<file path="config.mk">
export PLATFORM = ihp-sg13g2
export DESIGN_NAME = mem_arbiter_v_flat
export DESIGN_NICKNAME = d
export VERILOG_FILES = /design/src/rtl/cpu_pkg.sv /design/src/rtl/mem_arbiter_v_if.sv /design/src/rtl/arb_lat_ctr_v.sv /design/src/rtl/mem_arbiter_v.sv /design/src/flat_wrapper.sv
export SDC_FILE = /design/constraint.sdc
export NUM_CORES = 1
export LEC_CHECK = 0
export ABC_AREA = 1
export BUFFER_PORTS_ARGS = -buffer_cell sg13g2_buf_2
export CORE_ASPECT_RATIO = 0.7
export CORE_UTILIZATION = 39
export DETAILED_ROUTE_END_ITERATION = 10
export PLACE_DENSITY = 0.88
export SYNTH_ARGS = -nofsm -noshare
export SYNTH_HDL_FRONTEND = slang
export SYNTH_SLANG_ARGS = --single-unit
</file>
<file path="constraint.sdc">
create_clock -name clk -period 2.7 [get_ports clk]
set_input_delay 0.54 -clock clk [delete_from_list [all_inputs] [get_ports clk]]
set_output_delay 0.54 -clock clk [all_outputs]
set_load 0.01 [all_outputs]
</file>
<file path="src/rtl/cpu_pkg.sv">
// Shared types and defaults for the instruction/data memory arbiter.
// Holds the arbiter state encoding and the latency-counter width.
package cpu_pkg;

    typedef enum logic [1:0] {
        ARB_IDLE   = 2'd0,
        ARB_BUSY_I = 2'd1,
        ARB_BUSY_D = 2'd2
    } arb_state_t;

    localparam int MEM_LATENCY_DEF = 2;
    localparam int STARVE_MAX_DEF  = 4;
    // Wide enough for MEM_LATENCY up to 7.
    localparam int LAT_CNT_W       = 3;

endpackage

</file>
<file path="src/rtl/mem_arbiter_v_if.sv">
// Bundle of fetch, data and memory-macro signals around the arbiter.
// The slave modport is the arbiter's view; master is the surrounding pipeline/memory.
interface mem_arbiter_v_if #(
    parameter int ADDR_W = 32,
    parameter int DATA_W = 32
);
    logic              flush;
    logic              if_req;
    logic [ADDR_W-1:0] if_addr;
    logic              if_gnt;
    logic              if_rvalid;
    logic [DATA_W-1:0] if_rdata;
    logic              d_req;
    logic              d_we;
    logic [ADDR_W-1:0] d_addr;
    logic [DATA_W-1:0] d_wdata;
    logic              d_gnt;
    logic              d_rvalid;
    logic [DATA_W-1:0] d_rdata;
    logic              mem_en;
    logic              mem_we;
    logic [ADDR_W-1:0] mem_addr;
    logic [DATA_W-1:0] mem_wdata;
    logic [DATA_W-1:0] mem_rdata;
    logic              busy;

    modport slave (
        input  flush, if_req, if_addr, d_req, d_we, d_addr, d_wdata, mem_rdata,
        output if_gnt, if_rvalid, if_rdata, d_gnt, d_rvalid, d_rdata,
               mem_en, mem_we, mem_addr, mem_wdata, busy
    );

    modport master (
        output flush, if_req, if_addr, d_req, d_we, d_addr, d_wdata, mem_rdata,
        input  if_gnt, if_rvalid, if_rdata, d_gnt, d_rvalid, d_rdata,
               mem_en, mem_we, mem_addr, mem_wdata, busy
    );
endinterface

</file>
<file path="src/rtl/arb_lat_ctr_v.sv">
// Latency counter for one memory access: started on the grant cycle,
// it pulses done on the MEM_LATENCY-th cycle after the start.
module arb_lat_ctr_v
    import cpu_pkg::*;
#(
    parameter int MEM_LATENCY = MEM_LATENCY_DEF
) (
    input  logic clk,
    input  logic reset,
    input  logic start,
    output logic done
);
    localparam logic [LAT_CNT_W-1:0] LAST = LAT_CNT_W'(MEM_LATENCY - 1);

    logic                 active_reg;
    logic [LAT_CNT_W-1:0] lat_cnt_reg;

    assign done = active_reg && (lat_cnt_reg == LAST);

    always_ff @(posedge clk) begin
        if (reset) begin
            active_reg  <= 1'b0;
            lat_cnt_reg <= '0;
        end else if (start) begin
            active_reg  <= 1'b1;
            lat_cnt_reg <= '0;
        end else if (active_reg) begin
            if (done) begin
                active_reg  <= 1'b0;
                lat_cnt_reg <= '0;
            end else begin
                lat_cnt_reg <= lat_cnt_reg + LAT_CNT_W'(1);
            end
        end
    end
endmodule

</file>
<file path="src/rtl/mem_arbiter_v.sv">
// Arbitrates one single-port memory between instruction fetch and load/store,
// data first with a streak limit so fetch cannot starve; one access in flight.
module mem_arbiter_v
    import cpu_pkg::*;
#(
    parameter int MEM_LATENCY = MEM_LATENCY_DEF,
    parameter int STARVE_MAX  = STARVE_MAX_DEF,
    parameter int ADDR_W      = 32,
    parameter int DATA_W      = 32
) (
    input logic           clk,
    input logic           reset,
    mem_arbiter_v_if.slave bus
);
    localparam int                  STREAK_W   = $clog2(STARVE_MAX + 1);
    localparam logic [STREAK_W-1:0] STREAK_SAT = STREAK_W'(STARVE_MAX);

    arb_state_t          state_reg, state_next;
    logic                drop_reg;
    logic                store_reg;
    logic [STREAK_W-1:0] streak_reg;
    logic                if_gnt_c, d_gnt_c, lat_done;
    logic                if_rvalid_c, d_rvalid_c;
    logic [ADDR_W-1:0]   addr_mux;
    logic [DATA_W-1:0]   wdata_mux;

    arb_lat_ctr_v #(.MEM_LATENCY(MEM_LATENCY)) u_lat_ctr (
        .clk   (clk),
        .reset (reset),
        .start (if_gnt_c || d_gnt_c),
        .done  (lat_done)
    );

    always_ff @(posedge clk) begin
        if (reset) state_reg <= ARB_IDLE;
        else       state_reg <= state_next;
    end

    always_comb begin
        state_next = state_reg;
        if_gnt_c   = 1'b0;
        d_gnt_c    = 1'b0;
        case (state_reg)
            ARB_IDLE: begin
                // Grants are combinational from the requests; reset masks them.
                if (!reset) begin
                    if (bus.d_req && (!bus.if_req || streak_reg < STREAK_SAT)) begin
                        d_gnt_c    = 1'b1;
                        state_next = ARB_BUSY_D;
                    end else if (bus.if_req && !bus.flush) begin
                        if_gnt_c   = 1'b1;
                        state_next = ARB_BUSY_I;
                    end
                end
            end
            ARB_BUSY_I, ARB_BUSY_D: begin
                if (lat_done) state_next = ARB_IDLE;
            end
            default: state_next = ARB_IDLE;
        endcase
    end

    always_ff @(posedge clk) begin
        if (reset) begin
            drop_reg   <= 1'b0;
            store_reg  <= 1'b0;
            streak_reg <= '0;
        end else begin
            if (d_gnt_c) store_reg <= bus.d_we;

            if (lat_done)                                    drop_reg <= 1'b0;
            else if (state_reg == ARB_BUSY_I && bus.flush)   drop_reg <= 1'b1;

            if (if_gnt_c) begin
                streak_reg <= '0;
            end else if (d_gnt_c) begin
                if (!bus.if_req)                  streak_reg <= '0;
                else if (streak_reg != STREAK_SAT) streak_reg <= streak_reg + STREAK_W'(1);
            end
        end
    end

    // A flush landing on the completion cycle also cancels the fetch.
    assign if_rvalid_c = !reset && (state_reg == ARB_BUSY_I) && lat_done
                         && !drop_reg && !bus.flush;
    assign d_rvalid_c  = !reset && (state_reg == ARB_BUSY_D) && lat_done;

    assign addr_mux  = d_gnt_c ? bus.d_addr  : (if_gnt_c ? bus.if_addr : '0);
    assign wdata_mux = d_gnt_c ? bus.d_wdata : '0;

    assign bus.if_gnt    = if_gnt_c;
    assign bus.d_gnt     = d_gnt_c;
    assign bus.mem_en    = if_gnt_c || d_gnt_c;
    assign bus.mem_we    = d_gnt_c && bus.d_we;
    assign bus.mem_addr  = addr_mux;
    assign bus.mem_wdata = wdata_mux;
    assign bus.if_rvalid = if_rvalid_c;
    assign bus.d_rvalid  = d_rvalid_c;
    assign bus.if_rdata  = if_rvalid_c ? bus.mem_rdata : '0;
    assign bus.d_rdata   = (d_rvalid_c && !store_reg) ? bus.mem_rdata : '0;
    assign bus.busy      = !reset && (state_reg != ARB_IDLE);
endmodule

</file>
<file path="src/flat_wrapper.sv">
// flat-port wrapper written by rule: the top's interface ports become plain ports
module mem_arbiter_v_flat import cpu_pkg::*;
#(
    parameter int MEM_LATENCY = MEM_LATENCY_DEF,
    parameter int STARVE_MAX  = STARVE_MAX_DEF,
    parameter int ADDR_W      = 32,
    parameter int DATA_W      = 32
)
  (clk, reset, bus_flush, bus_if_req, bus_if_addr, bus_d_req, bus_d_we, bus_d_addr, bus_d_wdata, bus_mem_rdata, bus_if_gnt, bus_if_rvalid, bus_if_rdata, bus_d_gnt, bus_d_rvalid, bus_d_rdata, bus_mem_en, bus_mem_we, bus_mem_addr, bus_mem_wdata, bus_busy);
  mem_arbiter_v_if #(.ADDR_W(ADDR_W), .DATA_W(DATA_W)) bus_i ();
  input logic clk;
  input logic reset;
  input wire logic [$bits(bus_i.flush)-1:0] bus_flush;
  input wire logic [$bits(bus_i.if_req)-1:0] bus_if_req;
  input wire logic [$bits(bus_i.if_addr)-1:0] bus_if_addr;
  input wire logic [$bits(bus_i.d_req)-1:0] bus_d_req;
  input wire logic [$bits(bus_i.d_we)-1:0] bus_d_we;
  input wire logic [$bits(bus_i.d_addr)-1:0] bus_d_addr;
  input wire logic [$bits(bus_i.d_wdata)-1:0] bus_d_wdata;
  input wire logic [$bits(bus_i.mem_rdata)-1:0] bus_mem_rdata;
  output wire logic [$bits(bus_i.if_gnt)-1:0] bus_if_gnt;
  output wire logic [$bits(bus_i.if_rvalid)-1:0] bus_if_rvalid;
  output wire logic [$bits(bus_i.if_rdata)-1:0] bus_if_rdata;
  output wire logic [$bits(bus_i.d_gnt)-1:0] bus_d_gnt;
  output wire logic [$bits(bus_i.d_rvalid)-1:0] bus_d_rvalid;
  output wire logic [$bits(bus_i.d_rdata)-1:0] bus_d_rdata;
  output wire logic [$bits(bus_i.mem_en)-1:0] bus_mem_en;
  output wire logic [$bits(bus_i.mem_we)-1:0] bus_mem_we;
  output wire logic [$bits(bus_i.mem_addr)-1:0] bus_mem_addr;
  output wire logic [$bits(bus_i.mem_wdata)-1:0] bus_mem_wdata;
  output wire logic [$bits(bus_i.busy)-1:0] bus_busy;
  assign bus_i.flush = bus_flush;
  assign bus_i.if_req = bus_if_req;
  assign bus_i.if_addr = bus_if_addr;
  assign bus_i.d_req = bus_d_req;
  assign bus_i.d_we = bus_d_we;
  assign bus_i.d_addr = bus_d_addr;
  assign bus_i.d_wdata = bus_d_wdata;
  assign bus_i.mem_rdata = bus_mem_rdata;
  assign bus_if_gnt = bus_i.if_gnt;
  assign bus_if_rvalid = bus_i.if_rvalid;
  assign bus_if_rdata = bus_i.if_rdata;
  assign bus_d_gnt = bus_i.d_gnt;
  assign bus_d_rvalid = bus_i.d_rvalid;
  assign bus_d_rdata = bus_i.d_rdata;
  assign bus_mem_en = bus_i.mem_en;
  assign bus_mem_we = bus_i.mem_we;
  assign bus_mem_addr = bus_i.mem_addr;
  assign bus_mem_wdata = bus_i.mem_wdata;
  assign bus_busy = bus_i.busy;
  mem_arbiter_v #(.MEM_LATENCY(MEM_LATENCY), .STARVE_MAX(STARVE_MAX), .ADDR_W(ADDR_W), .DATA_W(DATA_W)) u_core (.clk(clk), .reset(reset), .bus(bus_i));
endmodule
</file>
==> results of run 1 <==
[critical path, delay by kind of cell]
family | cells | cell delay [ps]
and+or+nand+nor | 3 | 450
AOI/OAI and AO/OA | 1 | 120
buffers and inverters | 5 | 550
[cells in the final DEF (no fill, tap or decap), types with 6 or more instances in the layout]
master and count:
buf_2 271, nand3_1 7, a21oi_1 6, tiehi 11, nand2_1 56, buf_1 24, inv_1 73, o21ai_1 34
nor2_2 33, dfrbpq_1 11, nor2b_1 36, nor2_1 47
[per-layer routing]
metal / global-route usage / routed length, um / vias to the layer above / part of all wire
Metal5: 0 / 0 / - / 0
Metal4: 0.000294 / 298 / 0 / 0.021
Metal3: 0.156 / 5540 / 51 / 0.39
Metal2: 0.298 / 8210 / 1218 / 0.58
Metal1: - / - / 1539 / -
[kinds of logic after synthesis]
| logic type | after synthesis | synth area share |
|---|---|---|
| AND/OR/NAND/NOR | 185 | 0.471 |
| buffers and inverters | 95 | 0.243 |
| AO/OA/AOI/OAI | 40 | 0.109 |
| flip-flops | 11 | 0.161 |
| XOR/XNOR | 3 | 0.0130 |
| other | 1 | 0.00217 |
[path summary, 6_finish.rpt]
path                               startpoint                           endpoint  slack, ps
min reg2reg      u_core.drop_reg$_SDFFE_PP0P_       u_core.drop_reg$_SDFFE_PP0P_        290
min              u_core.drop_reg$_SDFFE_PP0P_       u_core.drop_reg$_SDFFE_PP0P_        290
max reg2reg  u_core.state_reg[0]$_SDFFE_PP0P_  u_core.streak_reg[2]$_SDFFE_PP0P_       1600
max                                 bus_flush                   bus_mem_addr[25]        490
[cell type report]
class	count	area share
Clock buffer	3	0.00765
Clock inverter	1	0.000956
Inverter	75	0.0727
Multi-Input combinational cell	228	0.348
Sequential cell	11	0.0946
Tie cell	11	0.0140
Timing Repair Buffer	295	0.462
[power by group through the flow]
stage,Clock [W],Combinational [W],Sequential [W]
global placement,0,0.000322,0.000264
global route,0.0000889,0.000365,0.000264
detailed placement,0,0.000331,0.000265
finish,0.0000804,0.000333,0.000262
CTS,0.0000833,0.000333,0.000262
floorplan,0,0.000183,0.000262
[metrics by stage]
stage / total power [W] / setup slack, ps
final: 0.000675 / 489
after global routing: 0.000718 / 353
after CTS: 0.000678 / 489
after detailed placement: 0.000596 / 499
after global placement: 0.000586 / 577
after floorplan: 0.000445 / 1050
==> reports/results.tsv, run 1 <==
metric	value	unit
regArea	539	sq um
period_share	0.819	
whs	293	ps
vias_per_cell	4.50	
fin_nets	759	
coreArea	0.00831	sq mm
worstPathMaxFanout	8	
p_leak	198	nW
final.setup_skew	1.67	ps
firstDrtPassIters	4	
drc	0	
max_freq	0.452	GHz
yosys_warnings	1	
drtAntennaViolNets	0	
vdd_drop_max	2.11	mV
nWellTaps	0	
slew_violations	0	
drv_fanout	0	
cp_slowest_cell	nand3_1	
required	2160	ps
dp_hpwl	12900	um
io_pins	269	
place_congestion	0.638	
syn2layout_area_growth	70.5	%
p_int	0.000450	W
cts_resized	0	
cts_max_path_buffers	2	
antenna_cells	0	
clkPwrFrac	0.119	
max_slew_margin	0.880	
min_path_type	flop to flop	
ys_seq_area_frac	0.161	
path_cells	buf_2 -> inv_1 -> nand2_1 -> nor2_1 -> nand3_1 -> buf_1 -> buf_1 -> o21ai_1 -> buf_2	
synthCells	335	
synth_area_per_cell	9.97	sq um
antenna_found_initial	0	
grt_pass1_vias	2779	
grt_setup_unrepaired	false	
synth.most_common_cell	inv_1	
grt_max_degree	9	
status	completed	
r2r_cells	6	
end_kind	output port	
synth_top_area_frac	0.161	
placed_area	0.00564	sq mm
fillCellCount	494	
switching_share	0.333	
power.density	119	mW/mm^2
clk_pin_slew_worst_paths	40	ps
utilization	0.685	
synth.distinct_cells	24	
ctsHoldBuffers	0	
drt-total-wl	14000	um
period_needed	2210	ps
worstPathArrival	1670	ps
multi_input_area	0.00198	sq mm
dieArea	0.0164	sq mm
p_switching	0.000225	W
drt_first_iter_violations	156	
cts_buffers	3	
cts_tree	built	
hold_viol_final	0	
dpl.cell_count	620	
finalNonFillerCells	624	
tightestPinTransition	301	ps
postCtsSetupRepairBufs	0	
p_comb_frac	0.493	
seqPwrFrac	0.388	
syn_area	0.00334	sq mm
wire_per_inst	22.5	um
grt_use_total	0.108	
rows	20	
min_path_cells	2	
finalSetupTns	0	ps
gr-total-overflow	0	
maxCapViolations	0	
cts_max_level	1	
crit_type	primary input to output port	
fin_area	0.00569	sq mm
die_y	112	um
synth_seq_cells	11	
netlist_top_cells_count	inv_1, nand2_1, nor2_1	
grt_pass1_wl	19900	um
clock_sinks	11	
start_util	0.402	
synth_area_leaders	dfrbpq_1, nand2_1, inv_1, nor2_2, nor2_1	
max_stage_delay	280	ps
drive_gt1_frac	0.503	
root_buffer	buf_4	
crit_path_start_kind	primary input	
insertion_delay	170	ps
setup_violations	0	
ys.flop_type	dfrbpq_1	
dr_total_vias	2808	
numPortBuffers	268	
die_w	146	um
synth_top_area_cell	dfrbpq_1	
Power figures use the tool's default switching activity.
==> run 2, diff against run 1 <==
- CORE_UTILIZATION: 39 -> 32
- PLACE_DENSITY: 0.88 -> 0.76
- clock period: 2.7 -> 1.95 ns (I/O delays scaled with it)
==> reports/results.tsv, run 2 (synthesis results as in run 1) <==
metric	value	unit	change
tightestPinTransition	253	ps	-47.8 ps
clock_sinks	11		unchanged
period_needed	1740	ps	
gr-total-overflow	0		unchanged
crit_type	primary input to output port		
maxCapViolations	0		unchanged
max_freq	0.575	GHz	
finalNonFillerCells	626		+0.32%
firstDrtPassIters	4		unchanged
period_share	0.892		
die_w	157	um	+7.9%
drtAntennaViolNets	0		unchanged
vias_per_cell	4.51		+0.25%
insertion_delay	170	ps	about the same
power.density	164	mW/mm^2	+38%
io_pins	269		unchanged
min_path_cells	2		unchanged
wl_metal4	146	um	-51%
busiest_layer	Metal2		
worstPathArrival	1350	ps	-320 ps
nWellTaps	0		unchanged
coreArea	0.0101	sq mm	+22%
final.setup_skew	2.71	ps	+1.04 ps
use_metal2	0.243		-0.0555
place_congestion	0.605		-5.1%
drv_fanout	0		unchanged
wire_per_inst	22.3	um	-0.80%
start_util	0.331		-0.0712
min_path_type	flop to flop		
setup_violations	0		unchanged
antenna_found_initial	0		unchanged
dieArea	0.0189	sq mm	+16%
cts_max_path_buffers	2		unchanged
wl_metal2	8440	um	+2.8%
crit_path_start_kind	primary input		
drt-total-wl	14000	um	-0.48%
rows	22		+10%
drc	0		unchanged
metal3_usage	0.135		-0.0206
final_common_cell	buf_2		
cts_buffers	3		unchanged
hold_viol_final	0		unchanged
vdd_drop_max	4.90	mV	+130%
route.metal3.wl	5390	um	-2.7%
dp_hpwl	12800	um	-0.48%
required	1560	ps	-600 ps
end_kind	output port		
postCtsSetupRepairBufs	0		unchanged
metal4_usage	0		-0.000294
grt_pass1_vias	2843		+2.3%
syn2layout_area_growth	71.7	%	
die_y	120	um	+7.2%
finalSetupTns	0	ps	unchanged
numPortBuffers	268		unchanged
drt_first_iter_violations	114		-27%
dpl.cell_count	622		+0.32%
antenna_cells	0		unchanged
fin_nets	761		+0.26%
root_buffer	buf_4		
ctsHoldBuffers	0		unchanged
drive_gt1_frac	0.510		+0.00638
grt_pass1_wl	19700	um	-0.98%
utilization	0.568		-0.117
cts_tree	built		
grt_setup_unrepaired	false		
r2r_cells	7		+1
dr_total_vias	2824		+0.57%
status	completed		
worstPathMaxFanout	8		unchanged
grt_use_total	0.0913		-0.0170
clk_pin_slew_worst_paths	50	ps	about the same
fillCellCount	638		+29%
p_leak	306	nW	+55%
slew_violations	0		unchanged
max_slew_margin	0.899		+0.0191
cts_max_level	1		unchanged
grt_max_degree	9		unchanged
cts_resized	0		unchanged
final_cell_mix	buf_2, inv_1, nand2_1		
[run 2: changes by cell type in the layout (fill, tap and decap cells not counted)]
cell / before / now
buf_1: 24 / 21
buf_4: 3 / 6
buf_2: 271 / 273
[run 2: through the flow]
step                setup slack [ps]  hold slack, ps  power, W  cell area (sq um)
floorplan                        597             259  0.000615               3410
global placement                 256             274  0.000819               5680
detailed placement               225             275  0.000830               5680
CTS                              218             288  0.000943               5730
global route                    98.0             305   0.00100               5730
finish                           210             285  0.000938               5730
[run 2: final cells by class]
cell class / instances / area, sq um / share of cell area
multi-input cells: 228 / 1980 / 0.345
inverters: 75 / 414 / 0.0722
clock inverters: 1 / 5.44 / 0.000949
tie cells: 11 / 79.8 / 0.0139
flip-flops and latches: 11 / 539 / 0.0940
clock buffers: 3 / 43.5 / 0.00759
repair buffers: 297 / 2670 / 0.466
[run 2: path summary, 6_finish.rpt]
kind,startpoint,end,slack [ps]
max,bus_flush,bus_mem_addr[29],210
min,u_core.drop_reg$_SDFFE_PP0P_,u_core.drop_reg$_SDFFE_PP0P_,290
max reg2reg,u_core.state_reg[0]$_SDFFE_PP0P_,u_core.streak_reg[0]$_SDFFE_PP0P_,840
min reg2reg,u_core.drop_reg$_SDFFE_PP0P_,u_core.drop_reg$_SDFFE_PP0P_,290
[run 2: where the power goes]
part           internal, W  switching, W
registers         0.000345     0.0000171
logic             0.000225      0.000240
clock network    0.0000582     0.0000513
[run 2: critical path, stage by stage]
cell,delay (ps)
buf_2,60
inv_1,50
nand2_1,70
nor2_1,90
nand3_1,120
buf_1,160
buf_1,170
o21ai_1,120
buf_2,110
[run 2: per-layer routing]
layer,up-vias,share of wire
Metal4,0,0.010
Metal3,49,0.39
Metal5,-,0
Metal1,1546,-
Metal2,1229,0.60
